$ cat src/rtl/uart_word_transceiver.sv
// Full-duplex UART that moves one DATA_W-bit word per serial frame.
// The TX and RX halves share only the clock and reset; each has its own FSM.
module uart_word_transceiver #(
    parameter int DATA_W       = 64,
    parameter int CLKS_PER_BIT = 16,
    parameter int PARITY_EN    = 0,
    parameter int PARITY_ODD   = 0,
    parameter int STOP_BITS    = 1
) (
    input  logic              clock,
    input  logic              reset,
    input  logic              tx_wr,
    input  logic [DATA_W-1:0] tx_data,
    output logic              UART_TX,
    output logic              tx_busy,
    output logic              tx_done,
    input  logic              UART_RX,
    output logic [DATA_W-1:0] rx_data,
    output logic              rx_done,
    output logic              rx_parity_err,
    output logic              rx_frame_err
);

    localparam int CNT_W = $clog2(CLKS_PER_BIT);
    localparam int BIT_W = (DATA_W > 1) ? $clog2(DATA_W) : 1;
    localparam logic [CNT_W-1:0] CNT_LAST  = CNT_W'(CLKS_PER_BIT - 1);
    localparam logic [CNT_W-1:0] CNT_HALF  = CNT_W'(CLKS_PER_BIT / 2 - 1);
    localparam logic [BIT_W-1:0] DATA_LAST = BIT_W'(DATA_W - 1);
    localparam logic [BIT_W-1:0] STOP_LAST = BIT_W'(STOP_BITS - 1);
    localparam logic             PAR_ODD   = (PARITY_ODD != 0);

    // ---------------- transmitter ----------------
    typedef enum logic [2:0] {TX_IDLE, TX_START, TX_DATA, TX_PARITY, TX_STOP} tx_state_t;

    tx_state_t         tx_state_reg, tx_state_next;
    logic [CNT_W-1:0]  tx_cnt_reg, tx_cnt_next;
    logic [BIT_W-1:0]  tx_bit_reg, tx_bit_next;
    logic [DATA_W-1:0] tx_shift_reg, tx_shift_next;
    logic [DATA_W-1:0] tx_shifted;
    logic              tx_par_reg, tx_par_next;
    logic              tx_line_reg, tx_line_next;
    logic              tx_bit_end;

    assign tx_shifted = tx_shift_reg >> 1;
    assign tx_bit_end = (tx_cnt_reg == CNT_LAST);

    always_ff @(posedge clock) begin
        if (reset) begin
            tx_state_reg <= TX_IDLE;
            tx_cnt_reg   <= '0;
            tx_bit_reg   <= '0;
            tx_shift_reg <= '0;
            tx_par_reg   <= 1'b0;
            tx_line_reg  <= 1'b1;
        end else begin
            tx_state_reg <= tx_state_next;
            tx_cnt_reg   <= tx_cnt_next;
            tx_bit_reg   <= tx_bit_next;
            tx_shift_reg <= tx_shift_next;
            tx_par_reg   <= tx_par_next;
            tx_line_reg  <= tx_line_next;
        end
    end

    // Line level for the next bit is computed here so UART_TX comes straight from a flop.
    always_comb begin
        tx_state_next = tx_state_reg;
        tx_cnt_next   = tx_cnt_reg;
        tx_bit_next   = tx_bit_reg;
        tx_shift_next = tx_shift_reg;
        tx_par_next   = tx_par_reg;
        tx_line_next  = tx_line_reg;
        tx_done       = 1'b0;
        case (tx_state_reg)
            TX_IDLE: begin
                if (tx_wr) begin
                    tx_state_next = TX_START;
                    tx_cnt_next   = '0;
                    tx_shift_next = tx_data;
                    tx_par_next   = (^tx_data) ^ PAR_ODD;
                    tx_line_next  = 1'b0;
                end
            end
            TX_START: begin
                if (tx_bit_end) begin
                    tx_cnt_next   = '0;
                    tx_bit_next   = '0;
                    tx_state_next = TX_DATA;
                    tx_line_next  = tx_shift_reg[0];
                end else begin
                    tx_cnt_next = tx_cnt_reg + 1'b1;
                end
            end
            TX_DATA: begin
                if (tx_bit_end) begin
                    tx_cnt_next   = '0;
                    tx_shift_next = tx_shifted;
                    if (tx_bit_reg == DATA_LAST) begin
                        tx_bit_next = '0;
                        if (PARITY_EN != 0) begin
                            tx_state_next = TX_PARITY;
                            tx_line_next  = tx_par_reg;
                        end else begin
                            tx_state_next = TX_STOP;
                            tx_line_next  = 1'b1;
                        end
                    end else begin
                        tx_bit_next  = tx_bit_reg + 1'b1;
                        tx_line_next = tx_shifted[0];
                    end
                end else begin
                    tx_cnt_next = tx_cnt_reg + 1'b1;
                end
            end
            TX_PARITY: begin
                if (tx_bit_end) begin
                    tx_cnt_next   = '0;
                    tx_bit_next   = '0;
                    tx_state_next = TX_STOP;
                    tx_line_next  = 1'b1;
                end else begin
                    tx_cnt_next = tx_cnt_reg + 1'b1;
                end
            end
            TX_STOP: begin
                if (tx_bit_end) begin
                    tx_cnt_next = '0;
                    if (tx_bit_reg == STOP_LAST) begin
                        tx_state_next = TX_IDLE;
                        tx_done       = 1'b1;
                    end else begin
                        tx_bit_next = tx_bit_reg + 1'b1;
                    end
                end else begin
                    tx_cnt_next = tx_cnt_reg + 1'b1;
                end
            end
            default: tx_state_next = TX_IDLE;
        endcase
    end

    assign UART_TX = tx_line_reg;
    assign tx_busy = (tx_state_reg != TX_IDLE);

    // ---------------- receiver ----------------
    typedef enum logic [2:0] {
        RX_IDLE, RX_START_CHK, RX_DATA, RX_PARITY, RX_STOP, RX_WAIT_HIGH
    } rx_state_t;

    logic              rx_meta_reg, rx_sync_reg;
    rx_state_t         rx_state_reg, rx_state_next;
    logic [CNT_W-1:0]  rx_cnt_reg, rx_cnt_next;
    logic [BIT_W-1:0]  rx_bit_reg, rx_bit_next;
    logic [DATA_W-1:0] rx_shift_reg, rx_shift_next;
    logic              rx_par_bit_reg, rx_par_bit_next;
    logic [DATA_W-1:0] rx_data_reg, rx_data_next;
    logic              rx_done_reg, rx_done_next;
    logic              rx_perr_reg, rx_perr_next;
    logic              rx_ferr_reg, rx_ferr_next;
    logic              rx_bit_end;
    logic              rx_par_bad;

    assign rx_bit_end = (rx_cnt_reg == CNT_LAST);
    assign rx_par_bad = (PARITY_EN != 0) && (rx_par_bit_reg != ((^rx_shift_reg) ^ PAR_ODD));

    always_ff @(posedge clock) begin
        if (reset) begin
            rx_meta_reg    <= 1'b1;
            rx_sync_reg    <= 1'b1;
            rx_state_reg   <= RX_IDLE;
            rx_cnt_reg     <= '0;
            rx_bit_reg     <= '0;
            rx_shift_reg   <= '0;
            rx_par_bit_reg <= 1'b0;
            rx_data_reg    <= '0;
            rx_done_reg    <= 1'b0;
            rx_perr_reg    <= 1'b0;
            rx_ferr_reg    <= 1'b0;
        end else begin
            rx_meta_reg    <= UART_RX;
            rx_sync_reg    <= rx_meta_reg;
            rx_state_reg   <= rx_state_next;
            rx_cnt_reg     <= rx_cnt_next;
            rx_bit_reg     <= rx_bit_next;
            rx_shift_reg   <= rx_shift_next;
            rx_par_bit_reg <= rx_par_bit_next;
            rx_data_reg    <= rx_data_next;
            rx_done_reg    <= rx_done_next;
            rx_perr_reg    <= rx_perr_next;
            rx_ferr_reg    <= rx_ferr_next;
        end
    end

    // Start is confirmed half a bit after the edge; every later sample is one full bit on.
    always_comb begin
        rx_state_next   = rx_state_reg;
        rx_cnt_next     = rx_cnt_reg;
        rx_bit_next     = rx_bit_reg;
        rx_shift_next   = rx_shift_reg;
        rx_par_bit_next = rx_par_bit_reg;
        rx_data_next    = rx_data_reg;
        rx_done_next    = 1'b0;
        rx_perr_next    = 1'b0;
        rx_ferr_next    = 1'b0;
        case (rx_state_reg)
            RX_IDLE: begin
                if (!rx_sync_reg) begin
                    rx_state_next = RX_START_CHK;
                    rx_cnt_next   = '0;
                end
            end
            RX_START_CHK: begin
                if (rx_cnt_reg == CNT_HALF) begin
                    rx_cnt_next   = '0;
                    rx_bit_next   = '0;
                    rx_state_next = rx_sync_reg ? RX_IDLE : RX_DATA;
                end else begin
                    rx_cnt_next = rx_cnt_reg + 1'b1;
                end
            end
            RX_DATA: begin
                if (rx_bit_end) begin
                    rx_cnt_next   = '0;
                    rx_shift_next = DATA_W'({rx_sync_reg, rx_shift_reg} >> 1);
                    if (rx_bit_reg == DATA_LAST) begin
                        rx_bit_next   = '0;
                        rx_state_next = (PARITY_EN != 0) ? RX_PARITY : RX_STOP;
                    end else begin
                        rx_bit_next = rx_bit_reg + 1'b1;
                    end
                end else begin
                    rx_cnt_next = rx_cnt_reg + 1'b1;
                end
            end
            RX_PARITY: begin
                if (rx_bit_end) begin
                    rx_cnt_next     = '0;
                    rx_par_bit_next = rx_sync_reg;
                    rx_state_next   = RX_STOP;
                end else begin
                    rx_cnt_next = rx_cnt_reg + 1'b1;
                end
            end
            RX_STOP: begin
                if (rx_bit_end) begin
                    rx_cnt_next  = '0;
                    rx_done_next = 1'b1;
                    rx_ferr_next = !rx_sync_reg;
                    rx_perr_next = rx_par_bad;
                    if (rx_sync_reg && !rx_par_bad) begin
                        rx_data_next = rx_shift_reg;
                    end
                    // A low stop bit may be a break; hold off until the line recovers.
                    rx_state_next = rx_sync_reg ? RX_IDLE : RX_WAIT_HIGH;
                end else begin
                    rx_cnt_next = rx_cnt_reg + 1'b1;
                end
            end
            RX_WAIT_HIGH: begin
                if (rx_sync_reg) begin
                    rx_state_next = RX_IDLE;
                end
            end
            default: rx_state_next = RX_IDLE;
        endcase
    end

    assign rx_data       = rx_data_reg;
    assign rx_done       = rx_done_reg;
    assign rx_parity_err = rx_perr_reg;
    assign rx_frame_err  = rx_ferr_reg;

endmodule

$ cat config.mk
export PLATFORM = ihp-sg13g2
export DESIGN_NAME = uart_word_transceiver
export DESIGN_NICKNAME = d
export VERILOG_FILES = /design/src/rtl/uart_word_transceiver.sv
export SDC_FILE = /design/constraint.sdc
export NUM_CORES = 1
export LEC_CHECK = 0
export BUFFER_PORTS_ARGS = -buffer_cell sg13g2_buf_2
export CAP_MARGIN = 20
export CORE_MARGIN = 25
export CORE_UTILIZATION = 35
export DETAILED_ROUTE_END_ITERATION = 8
export PLACE_DENSITY = 0.65
export SYNTH_ARGS = -nofsm -noshare
export SYNTH_HDL_FRONTEND = slang
export SYNTH_SLANG_ARGS = --single-unit
export TNS_END_PERCENT = 5
$ cat constraint.sdc
create_clock -name clock -period 1.2 [get_ports clock]
set_input_delay 0.18 -clock clock [delete_from_list [all_inputs] [get_ports clock]]
set_output_delay 0.18 -clock clock [all_outputs]
set_load 0.005 [all_outputs]
$ cat ihp-sg13g2_excerpts/config.mk
# Some lines of ihp-sg13g2/config.mk
# A value set with ?= is a default, which the design's own settings replace.
export DONT_USE_CELLS += \
sg13g2_lgcp_1 \
sg13g2_sighold \
sg13g2_slgcp_1 \
sg13g2_dfrbp_2
export IO_PLACER_V ?= Metal2
export IO_PLACER_H ?= Metal3
export CORE_MARGIN ?= 17.5
export PLACE_DENSITY ?= 0.65
export MIN_ROUTING_LAYER    ?= Metal2
export MAX_ROUTING_LAYER    ?= Metal5
$ cat ihp-sg13g2_excerpts/tech.lef
# Some lines of ihp-sg13g2/lef/sg13g2_tech.lef
LAYER Metal1
  TYPE ROUTING ;
  DIRECTION HORIZONTAL ;
  PITCH 0.42 ;
  WIDTH 0.16 ;
END Metal1
LAYER Metal2
  TYPE ROUTING ;
  DIRECTION VERTICAL ;
  PITCH 0.48 ;
  WIDTH 0.20 ;
END Metal2
LAYER Metal3
  TYPE ROUTING ;
  DIRECTION HORIZONTAL ;
  PITCH 0.42 ;
  WIDTH 0.20 ;
END Metal3
LAYER Metal4
  TYPE ROUTING ;
  DIRECTION VERTICAL ;
  PITCH 0.48 ;
  WIDTH 0.20 ;
END Metal4
LAYER Metal5
  TYPE ROUTING ;
  DIRECTION HORIZONTAL ;
  PITCH 0.42 ;
  WIDTH 0.20 ;
END Metal5
# Some lines of ihp-sg13g2/lef/sg13g2_stdcell.lef
SITE CoreSite
  CLASS CORE ;
  SIZE 0.48 BY 3.78 ;
END CoreSite
$ cat ihp-sg13g2_excerpts/setRC.tcl
# Some lines of ihp-sg13g2/setRC.tcl
# kohm/um and pF/um, for estimates until the routed wires are extracted.
set_layer_rc -layer Metal2 -resistance 2.53519E-03 -capacitance 1.69121E-04
set_layer_rc -layer Metal3 -resistance 1.54329E-03 -capacitance 1.82832E-04
set_layer_rc -layer Metal4 -resistance 6.31424E-04 -capacitance 1.66454E-04
set_layer_rc -layer Metal5 -resistance 6.84051E-04 -capacitance 8.57431E-05
set_wire_rc -signal -resistance 2.07259E-03 -capacitance 1.73072E-04
set_wire_rc -clock -resistance 2.48603E-03 -capacitance 1.44812E-04
$ cat ihp-sg13g2_excerpts/cells.lib
/* Parts of the Liberty data used for synthesis and timing (excerpt, values as in the source).
   Cells: for some kinds of gate, the type with the most total area after synthesis of the first
   run. Some cells of the worst setup path after synthesis of the first run are included. Some of
   that path's arcs have their delay table, in full. The other tables are samples, cut to their
   first index points. Everything else is left out. */
/* ihp-sg13g2/lib/sg13g2_stdcell_typ_1p20V_25C.lib */
library (sg13g2_stdcell_typ_1p20V_25C) {
  delay_model : table_lookup;
  capacitive_load_unit (1,pf);
  leakage_power_unit : "1pW";
  time_unit : "1ns";
  voltage_unit : "1V";
  input_threshold_pct_fall : 50;
  input_threshold_pct_rise : 50;
  nom_temperature : 25;
  nom_voltage : 1.2;
  output_threshold_pct_fall : 50;
  output_threshold_pct_rise : 50;
  slew_lower_threshold_pct_fall : 20;
  slew_lower_threshold_pct_rise : 20;
  slew_upper_threshold_pct_fall : 80;
  slew_upper_threshold_pct_rise : 80;
  operating_conditions (sg13g2_stdcell_typ_1p20V_25C) {
    process : 1;
    temperature : 25;
    voltage : 1.2;
  }
  power_lut_template (POWER_7x7ds1) {
    variable_1 : input_transition_time;
    variable_2 : total_output_net_capacitance;
  }
  lu_table_template (TIMING_DELAY_7x7ds1) {
    variable_1 : input_net_transition;
    variable_2 : total_output_net_capacitance;
  }
  power_lut_template (passive_POWER_7x1ds1) {
    variable_1 : input_transition_time;
  }
  cell (sg13g2_buf_16) {
    area : 45.36;
    pin (X) {
      direction : "output";
      function : "A";
      timing () {
        related_pin : "A";
        timing_sense : positive_unate;
        timing_type : combinational;
        cell_fall (TIMING_DELAY_7x7ds1) {
          index_1 ("0.0186, 0.0966, 0.174, 0.3294, 0.6408, 1.263, 2.5074");
          index_2 ("0.001, 0.3744, 0.624, 1.0368, 1.728, 2.88, 4.8");
          values ( \
            "0.0631229, 0.12956, 0.165312, 0.223308, 0.320019, 0.480939, 0.749005", \
            "0.100157, 0.167888, 0.203552, 0.261638, 0.358405, 0.519348, 0.78702", \
            "0.124746, 0.194519, 0.230303, 0.288416, 0.385101, 0.546034, 0.813954", \
            "0.160312, 0.234926, 0.270804, 0.328902, 0.425571, 0.586231, 0.854067", \
            "0.208986, 0.292811, 0.329244, 0.386726, 0.482565, 0.643289, 0.910704", \
            "0.26891, 0.367907, 0.406347, 0.464199, 0.560185, 0.719694, 0.985989", \
            "0.346639, 0.465055, 0.50836, 0.569306, 0.66554, 0.826143, 1.0922" \
          );
        }
      }
    }
    pin (A) {
      direction : "input";
      capacitance : 0.0170499;
      rise_capacitance : 0.0173358;
      fall_capacitance : 0.016764;
    }
  }
  cell (sg13g2_dfrbpq_1) {
    area : 48.9888;
    cell_leakage_power : 510.516;
    pin (Q) {
      direction : "output";
      function : "IQ";
      timing () {
        related_pin : "CLK";
        timing_sense : non_unate;
        timing_type : rising_edge;
        cell_rise (TIMING_DELAY_7x7ds1) {
          index_1 ("0.0186, 0.0966, 0.174, 0.3294, 0.6408, 1.263, 2.5074");
          index_2 ("0.001, 0.0234, 0.039, 0.0648, 0.108, 0.18, 0.3");
          values ( \
            "0.156312, 0.221556, 0.264872, 0.336742, 0.456284, 0.655461, 0.98727", \
            "0.193883, 0.259702, 0.303134, 0.374646, 0.494267, 0.693571, 1.02603", \
            "0.219552, 0.28525, 0.328671, 0.400172, 0.519756, 0.718981, 1.05283", \
            "0.258003, 0.323679, 0.367198, 0.438686, 0.558207, 0.75734, 1.0894", \
            "0.313349, 0.378983, 0.422406, 0.494019, 0.613563, 0.812697, 1.14462", \
            "0.389671, 0.455303, 0.498808, 0.570266, 0.689911, 0.889149, 1.22102", \
            "0.492522, 0.55849, 0.601935, 0.673454, 0.793027, 0.992345, 1.32417" \
          );
        }
      }
    }
    pin (CLK) {
      direction : "input";
      capacitance : 0.00276968;
      rise_capacitance : 0.00296935;
      fall_capacitance : 0.00253673;
      internal_power () {
        rise_power (passive_POWER_7x1ds1) {
          index_1 ("0.0186, 0.0966, 0.174");
          values ( \
            "0.0110468, 0.0106605, 0.0106869" \
          );
        }
      }
    }
    pin (D) {
      direction : "input";
      capacitance : 0.00141962;
      rise_capacitance : 0.00140953;
      fall_capacitance : 0.00142972;
    }
    pin (RESET_B) {
      direction : "input";
      capacitance : 0.00508666;
      rise_capacitance : 0.00509659;
      fall_capacitance : 0.00507838;
    }
    ff (IQ,IQN) {
      clear : "RESET_B'";
      clocked_on : "CLK";
      next_state : "D";
    }
  }
  cell (sg13g2_mux2_1) {
    area : 18.144;
    cell_leakage_power : 246.339;
    pin (X) {
      direction : "output";
      function : "(!S*A0)+(S*A1)";
    }
    pin (A0) {
      direction : "input";
      capacitance : 0.00278055;
      rise_capacitance : 0.00282301;
      fall_capacitance : 0.00273808;
    }
    pin (A1) {
      direction : "input";
      capacitance : 0.00288461;
      rise_capacitance : 0.0029269;
      fall_capacitance : 0.00284232;
    }
    pin (S) {
      direction : "input";
      capacitance : 0.00505031;
      rise_capacitance : 0.00509659;
      fall_capacitance : 0.00500403;
    }
  }
  cell (sg13g2_nand2_1) {
    area : 7.2576;
    cell_leakage_power : 81.2456;
    pin (Y) {
      direction : "output";
      function : "!(A*B)";
      internal_power () {
        related_pin : "B";
        rise_power (POWER_7x7ds1) {
          index_1 ("0.0186, 0.0966");
          index_2 ("0.001, 0.0234, 0.039");
          values ( \
            "0.00191815, 0.00206323, 0.00203896", \
            "0.00176814, 0.00192937, 0.00193448" \
          );
        }
      }
    }
    pin (A) {
      direction : "input";
      capacitance : 0.00288593;
      rise_capacitance : 0.00292764;
      fall_capacitance : 0.00284422;
    }
    pin (B) {
      direction : "input";
      capacitance : 0.00297812;
      rise_capacitance : 0.00309603;
      fall_capacitance : 0.0028602;
    }
  }
  cell (sg13g2_nor2_1) {
    area : 7.2576;
    cell_leakage_power : 82.9235;
    pin (Y) {
      direction : "output";
      function : "!(A+B)";
    }
    pin (A) {
      direction : "input";
      capacitance : 0.00304068;
      rise_capacitance : 0.00301218;
      fall_capacitance : 0.00306918;
    }
    pin (B) {
      direction : "input";
      capacitance : 0.00291906;
      rise_capacitance : 0.00299277;
      fall_capacitance : 0.00284534;
    }
  }
}
# Yosys cells after proc, flatten, opt, wreduce, memory -nomap -nowiden
# Index checks and enable logic that the tools add are counted.
# totals
elab_cells	124
reg_bits	223
# classes
add_sub_neg	4
n_mux	48
bitwise	2
n_eq_ne	30
reduce_logical	26
# ops
op	n
$mux W64	2
$pmux W64 S2	1
$mux W6	8
$mux W3	15
$ne A2 B2 Y1 const B	15
$mux W4	5
$pmux W3 S6	1
$pmux W6 S3	1
$pmux W3 S5	1
$reduce_and A7 Y1	2
$add A6 B1 Y6 const B	2
$eq A3 B2 Y1 const B	4
$eq A6 B6 Y1 const B	2
$pmux W4 S3	1
$pmux W6 S2	1
$reduce_and A5 Y1	2
$eq A3 B3 Y1 const B	3
$mux W1	9
$reduce_and A3 Y1	3
$reduce_bool A3 Y1	3
$add A4 B1 Y4 const B	2
$eq A4 B4 Y1 const B	2
$pmux W4 S2	1
$eq A3 B1 Y1 const B	2
14 further kinds	22

# Depth between registers and ports, before layout
# Gate-level depths: netlist of the first run.
# depth
ltp_word	4
depth_mapped	9

# Worst setup path before layout of the first run
# No wires, ideal clock.
# synth_path
kind	register to register
from	register rx_cnt_reg[1]
to	register rx_data_reg[10], in the netlist rx_data[10]
path_stages_with_launch	10
arrival_time_ps	1089
slack_ps	-22
period_less_slack_ps	1222
path_buffers	4
required_ps	1068
path_cell_list	dfrbpq_1 -> buf_8 -> and3_1 -> buf_8 -> nand4_1 -> or2_1 -> buf_8 -> buf_16 -> nand2_2 -> a21oi_2
# synth_between
elab_chain_len	2
# synth_rtl
item	line_no	rtl
start: declaration	152	logic [CNT_W-1:0] rx_cnt_reg, rx_cnt_next;
start signal: assignment	183	rx_cnt_reg <= rx_cnt_next;
$eq A4 B4 Y1	163	assign rx_bit_end = (rx_cnt_reg == CNT_LAST);
$reduce_and A3 Y1 (no source line)	--	
end signal: assignment	187	rx_data_reg <= rx_data_next;
end: declaration	156	logic [DATA_W-1:0] rx_data_reg, rx_data_next;
# Every way passes these cells.
# A chain may end at the register's enable or synchronous reset.

# Final worst setup path of the first run
# layout_path
from	register tx_bit_reg[0]
to	output tx_done
# layout_between
elab_chain_len	4
# layout_rtl
item	line_no	rtl
start: declaration	37	logic [BIT_W-1:0] tx_bit_reg, tx_bit_next;
start signal: assignment	58	tx_bit_reg <= tx_bit_next;
$logic_not A6 Y1	128	if (tx_bit_reg == STOP_LAST) begin
$mux W1	128	
$mux W1	126	if (tx_bit_end) begin
$mux W1	74	case (tx_state_reg)
end: declaration	16	output logic tx_done,
# Every way passes these cells.

# Cells and area after synthesis of the first run, for the excerpt's cell types
# synth_cells_by_type
cell_type	n	area_um2
dfrbpq_1	223	10924.5
nand2_1	203	1473.3
mux2_1	65	1179.4
nor2_1	148	1074.1
buf_16	12	544.3
types not in the excerpt (29)	526	5455.8
all cells	1177	20651.4

# Slew, load and delay along the worst setup path after synthesis of the first run
# No wires, ideal clock.
# synth_launch
kind	register to register
launch_clock_arrival_ns	0.0000
# synth_arcs
cell_type	pins	edges	input_transition_ns	fanout	output_load_pF	cell_delay_ns	out_arrival_ns
dfrbpq_1	CLK -> Q	rise -> rise	0.0000	1	0.0087	0.1698	0.1698
buf_8	A -> X	rise -> rise	0.0467	6	0.0183	0.0763	0.2461
and3_1	B -> X	rise -> rise	0.0240	1	0.0087	0.1272	0.3733
buf_8	A -> X	rise -> rise	0.0539	8	0.0242	0.0822	0.4555
nand4_1	C -> Y	rise -> fall	0.0272	4	0.0134	0.1805	0.6360
or2_1	B -> X	fall -> fall	0.1875	1	0.0084	0.1659	0.8018
buf_8	A -> X	fall -> fall	0.0480	10	0.1120	0.1164	0.9182
buf_16	A -> X	fall -> fall	0.0573	10	0.0547	0.0912	1.0094
nand2_2	B -> Y	fall -> rise	0.0274	1	0.0062	0.0350	1.0444
a21oi_2	A2 -> Y	rise -> fall	0.0275	1	0.0014	0.0448	1.0892
# synth_path_end
arrival_time_ns	1.0892
required_ns	1.0676
slack_ns	-0.0216

==> results.sh, run 1 <==
export IMPL_tapCellCount=0
export IMPL_crit_slowest_cell="dfrbpq_2"
export IMPL_hold_ws_ns=0.0678
export IMPL_crit_end="tx_done"
export IMPL_post_drt_wl_per_cell_um=22.1
export IMPL_first_pass_iters=4
export IMPL_rr_worst_depth=8
export IMPL_worstSetupPathType="reg -> out"
export IMPL_start_kind="flop"
export IMPL_dp_worst_setup_slack_ns=-0.0783
export IMPL_finalSetupViolCount=12
export IMPL_fin_skew_ns=0.0121
export IMPL_yosysWarningCount=1
export IMPL_layout_drive_gt1_share_pct=26.8
export IMPL_hpwlAfterDp_um=28200
export IMPL_ys_types=34
export IMPL_grtUsageTotal_pct=5.55
export IMPL_fin_crit_sh_pct=110
export IMPL_power_leakage_nw=2130
export IMPL_maxSlewViolCount=0
export IMPL_ys_top_cells_by_area="dfrbpq_1, nand2_1, mux2_1"
export IMPL_vias=8761
export IMPL_clock_sinks=223
export IMPL_grt_pass1_wl_um=58300
export IMPL_violations="negative setup slack"
export IMPL_h_tree_depth=2
export IMPL_ios=138
export IMPL_critPathTopFamily="simple AND/OR/NAND/NOR gates"
export IMPL_numCtsBuffers=33
export IMPL_cp_data_arrival_time_ns=1.14
export IMPL_tightestPinTransition_ns=0.219
export IMPL_rsz0062_at_grt="true"
export IMPL_cp_cell_sequence="nor4_2, buf_1, nand3_1, nor2_2, buf_2"
export IMPL_clock_latency_ns=0.31
export IMPL_relSlewSlack_pct=91.3
export IMPL_cp_depth=5
export IMPL_clk_path_buf_depth=3
export IMPL_avgSynthCellArea_sq_um=17.5
export IMPL_drc=0
export IMPL_nets=1736
export IMPL_seq_area_frac_synth_pct=52.9
export IMPL_postSynthCellCount=1177
export IMPL_synth_top_cell_area_share_pct=52.9
export IMPL_r2r_start="tx_cnt_reg[2]$_SDFFE_PP0P_"
export IMPL_fin_crit_ns=1.32
export IMPL_fin_ws_ns=-0.116
export IMPL_grt_overflow_total=0
export IMPL_initial_utilization_pct=35.8
export IMPL_port_buffers=136
export IMPL_antenna_found_initial=0
export IMPL_crit_buf_inv=2
export IMPL_status="finished with violations"
export IMPL_cpPeakStageDelay_ns=0.19
export IMPL_routed_wl_um=36900
export IMPL_maxCapViolations=0
export IMPL_yosys_top_cells_count="dfrbpq_1, nand2_1, nor2_1"
export IMPL_coreArea_sq_um=57700
export IMPL_num_rows=63
export IMPL_r2r_slack_ns=-0.04
export IMPL_yosys_register_bits=223
export IMPL_clock_root_buffer="buf_8"
export IMPL_area_growth_pct=25.3
export IMPL_grt_max_degree=9
export IMPL_syn_cell_area_sq_um=20700
export IMPL_die_area_sq_um=85800
export IMPL_die_w_um=293
export IMPL_min_path_type="in -> reg"
export IMPL_critPathLaunch="tx_bit_reg[0]$_SDFFE_PP0P_"
export IMPL_r2r_end="tx_shift_reg[10]$_SDFFE_PP0P_"
export IMPL_grt_pass1_vias=9282
export IMPL_drv_fanout=0
export IMPL_routed_via_density=5.26
export IMPL_hold_viol=0
export IMPL_n_antenna_cell=0
export IMPL_path_clk_slew_ns=0.03
export IMPL_end_kind="output port"
export IMPL_yosysMostFrequentCell="dfrbpq_1"
export IMPL_worst_ep_required_time_ns=1.02
export IMPL_die_h_um=293
export IMPL_p_per_area_nw_per_um2=656
export IMPL_drt_initial_drc_count=304
export IMPL_ant_nets=0
export IMPL_crit_fanout=2
export IMPL_fmax_mhz=760
export IMPL_synth_largest_area_cell="dfrbpq_1"
export IMPL_synthFlopType="dfrbpq_1"
export IMPL_vdd_drop_max_mv=13.0
export IMPL_cts_tree="built"
export IMPL_place_gp_congestion=0.521
[cell type report]
class | instances | area (sq um)
fill | 3458 | 31800
sequential | 223 | 10900
multi-input combinational | 840 | 8390
timing repair buffer | 337 | 3490
tie | 224 | 1630
clock buffer | 33 | 1390
inverter | 9 | 49.0
clock inverter | 1 | 5.44
[through the flow]
step / TNS [ns] / util [%] / cells / power, mW / cell area, sq um
finish: -0.299 / 44.8 / 1667 / 17.0 / 25900
global placement: 0 / 41.3 / 1613 / 11.1 / 23900
global route: -7.73 / 44.8 / 1667 / 17.5 / 25900
detailed placement: -0.517 / 41.3 / 1614 / 11.2 / 23900
CTS: -0.848 / 44.2 / 1659 / 17.0 / 25500
floorplan: -0.798 / - / 1399 / 10.9 / 22300
[timing repair]
action	in CTS	in global routing
setup endpoints to repair	19	195
pin swaps	7	34
gates resized for setup	31	65
hold endpoints to repair	0	0
setup buffers	11	12
hold buffers	0	0
[layout by cell type (no fill, tap or decap), types with 3 or more instances in the layout]
cell type	count
a21o_1	8
a21oi_1	100
a21oi_2	61
a221oi_1	3
and2_1	5
and3_1	6
buf_1	103
buf_16	30
buf_2	174
buf_4	32
buf_8	31
dfrbpq_1	221
inv_1	10
mux2_1	65
nand2_1	200
nand2_2	78
nand2b_1	12
nand3_1	13
nand3b_1	3
nand4_1	6
nor2_1	131
nor2_2	19
nor2b_1	3
nor3_1	61
nor3_2	15
nor4_1	5
o21ai_1	19
or2_1	13
tiehi	223
xnor2_1	3
[cell families after synthesis]
group | after synthesis | share of synthesized area (%)
mux | 65 | 5.71
buf+inv | 112 | 7.39
flops | 223 | 52.9
simple gates | 577 | 23.3
xor+xnor | 5 | 0.351
other cells | 2 | 0.0703
compound gates | 193 | 10.3
[power by group]
group / internal, mW / total, mW / switching, mW
combinational: 0.366 / 0.807 / 0.441
sequential: 10.3 / 10.4 / 0.0715
clock: 3.68 / 5.82 / 2.14
[routing by layer]
metal / track usage [%] / routed length (um) / vias to the layer above
Metal1: - / - / 4851
Metal2: 13.0 / 19500 / 3823
Metal3: 9.48 / 17000 / 87
Metal4: 0 / 418 / 0
Metal5: 0 / 0 / -
[worst min path at each step]
| stage | start | to | depth (start not counted) |
|---|---|---|---|
| after CTS | tx_data[63] | tx_shift_reg[63]$_SDFFE_PP0P_ | 3 |
| after global routing | UART_RX | rx_meta_reg$_SDFF_PP1_ | 2 |
| after global placement | rx_meta_reg$_SDFF_PP1_ | rx_sync_reg$_SDFF_PP1_ | 1 |
| final | UART_RX | rx_meta_reg$_SDFF_PP1_ | 2 |
| after detailed placement | rx_meta_reg$_SDFF_PP1_ | rx_sync_reg$_SDFF_PP1_ | 1 |
| after floorplan | rx_meta_reg$_SDFF_PP1_ | rx_sync_reg$_SDFF_PP1_ | 1 |
(Power assumes the default switching activity.)
==> run 2, diff against run 1 <==
Settings changed: CELL_PAD_IN_SITES_DETAIL_PLACEMENT from default to 1, CELL_PAD_IN_SITES_GLOBAL_PLACEMENT from default to 1, PLACE_DENSITY 0.65 to 0.76.
==> results.sh, run 2 (synthesis results as in run 1) <==
export IMPL_cts_hold_buffers=0
export IMPL_h_tree_depth=2
export IMPL_critPathLaunch="tx_cnt_reg[2]$_SDFFE_PP0P_"
export IMPL_power_leakage_nw=1990
export IMPL_p_sw_mw=2.66
export IMPL_drt_initial_drc_count=377
export IMPL_ant_nets=0
export IMPL_fin_crit_ns=1.31
export IMPL_p_per_area_nw_per_um2=659
export IMPL_seqPwrFrac_pct=61.0
export IMPL_coreArea_sq_um=57700
export IMPL_ios=138
export IMPL_p_comb_share_pct=4.7
export IMPL_crit_fanout=7
export IMPL_fin_ws_ns=-0.111
export IMPL_power_share_switching_pct=15.7
export IMPL_status="finished with violations"
export IMPL_routed_wl_um=39900
export IMPL_cp_data_arrival_time_ns=1.48
export IMPL_vias=8693
export IMPL_final_common_cell="tiehi"
export IMPL_worstSetupPathType="reg -> reg"
export IMPL_end_kind="flop"
export IMPL_tightestPinTransition_ns=0.324
export IMPL_post_drt_wl_per_cell_um=24.2
export IMPL_tapCellCount=0
export IMPL_initial_utilization_pct=35.8
export IMPL_clock_sinks=223
export IMPL_violations="negative setup slack"
export IMPL_die_h_um=293
export IMPL_final_core_util_pct=44.6
export IMPL_layout_drive_gt1_share_pct=27.8
export IMPL_clock_root_buffer="buf_8"
export IMPL_fin_tns_setup_ns=-3.70
export IMPL_r2r_end="tx_shift_reg[16]$_SDFFE_PP0P_"
export IMPL_start_kind="flop"
export IMPL_grt_overflow_total=0
export IMPL_vdd_drop_max_mv=24.3
export IMPL_clock_latency_ns=0.31
export IMPL_die_area_sq_um=85800
export IMPL_n_antenna_cell=0
export IMPL_rsz0062_at_grt="true"
export IMPL_p_clk_share_pct=34.3
export IMPL_r2r_slack_ns=-0.11
export IMPL_fmax_mhz=762
export IMPL_maxCapViolations=0
export IMPL_maxSlewViolCount=0
export IMPL_dp_worst_setup_slack_ns=-0.0605
export IMPL_cts_tree="built"
export IMPL_crit_end="tx_shift_reg[16]$_SDFFE_PP0P_"
export IMPL_r2r_start="tx_cnt_reg[2]$_SDFFE_PP0P_"
export IMPL_fin_skew_ns=0.00656
export IMPL_worst_ep_required_time_ns=1.37
export IMPL_drc=0
export IMPL_hpwlAfterDp_um=31000
export IMPL_area_growth_pct=24.8
export IMPL_numCtsBuffers=33
export IMPL_power_mw=17.0
export IMPL_die_w_um=293
export IMPL_relSlewSlack_pct=87.1
export IMPL_grt_pass1_wl_um=62600
export IMPL_port_buffers=136
export IMPL_finalSetupViolCount=62
export IMPL_routed_via_density=5.28
export IMPL_grt_pass1_vias=9527
export IMPL_hold_viol=0
export IMPL_nets=1714
export IMPL_rr_worst_depth=10
export IMPL_clk_path_buf_depth=3
export IMPL_path_clk_slew_ns=0.03
export IMPL_fin_crit_sh_pct=109
export IMPL_antenna_found_initial=0
export IMPL_internal_power_mw=14.3
export IMPL_min_path_type="in -> reg"
export IMPL_grtUsageTotal_pct=5.99
export IMPL_num_rows=63
export IMPL_grt_max_degree=9
export IMPL_drv_fanout=0
export IMPL_first_pass_iters=4
export IMPL_most_common_layout_cells="tiehi, dfrbpq_1, nand2_1"
export IMPL_place_gp_congestion=0.516
[run 2: critical path, cell delays in order (launching register included)]
cell	delay, ns
dfrbpq_1	0.18
and4_2	0.21
buf_2	0.09
buf_8	0.07
mux2_1	0.10
and2_2	0.15
buf_2	0.10
buf_8	0.08
buf_8	0.07
nor2_1	0.04
nor3_1	0.09
[run 2: metrics by stage]
step	area [sq um]	instances	hold slack [ns]
2_1_floorplan	22300	1399	0.266
3_3_place_gp	23700	1602	0.287
3_5_place_dp	23700	1602	0.289
4_1_cts	25300	1640	0.0466
5_1_grt	25800	1645	0.0423
6_report	25800	1645	0.0710
[run 2: what timing repair did]
action                     4_1_cts  5_1_grt
gates resized for setup         28       87
pin swaps                        6        8
setup endpoints to repair      108      201
hold endpoints to repair         0        0
setup buffers                    5        5
[run 2: metal layers]
layer | global-route usage [%] | wire length (um) | vias to the layer above
Metal2 | 15.5 | 23300 | 3852
Metal1 | - | - | 4805
Metal4 | 0 | 181 | 0
Metal3 | 9.11 | 16400 | 36
Metal5 | 0 | 0 | -
[run 2: final cells by class]
cell class                      instances  area [sq um]
Clock inverter                          1          5.44
Clock buffer                           33          1390
Tie cell                              224          1630
Sequential cell                       223         10900
Inverter                                9          49.0
Timing Repair Buffer                  315          3330
Fill cell                            3966         32000
Multi-Input combinational cell        840          8440
[run 2: worst min-delay path by stage]
stage	start	end	slack, ns	cells after the start
after floorplan	rx_meta_reg$_SDFF_PP1_	rx_sync_reg$_SDFF_PP1_	0.27	1
after global placement	rx_data[1]$_SDFFE_PP0P_	rx_data[1]$_SDFFE_PP0P_	0.29	2
after detailed placement	rx_data[31]$_SDFFE_PP0P_	rx_data[31]$_SDFFE_PP0P_	0.29	2
after CTS	UART_RX	rx_meta_reg$_SDFF_PP1_	0.05	2
after global routing	UART_RX	rx_meta_reg$_SDFF_PP1_	0.04	2
final	UART_RX	rx_meta_reg$_SDFF_PP1_	0.07	2
[run 2: power groups by stage]
stage	Combinational, mW	Clock, mW	Sequential (mW)
after floorplan	0.486	0	10.4
after CTS	0.744	5.95	10.4
after global routing	0.890	6.21	10.4
final	0.794	5.82	10.4
after detailed placement	0.732	0	10.4
after global placement	0.705	0	10.4
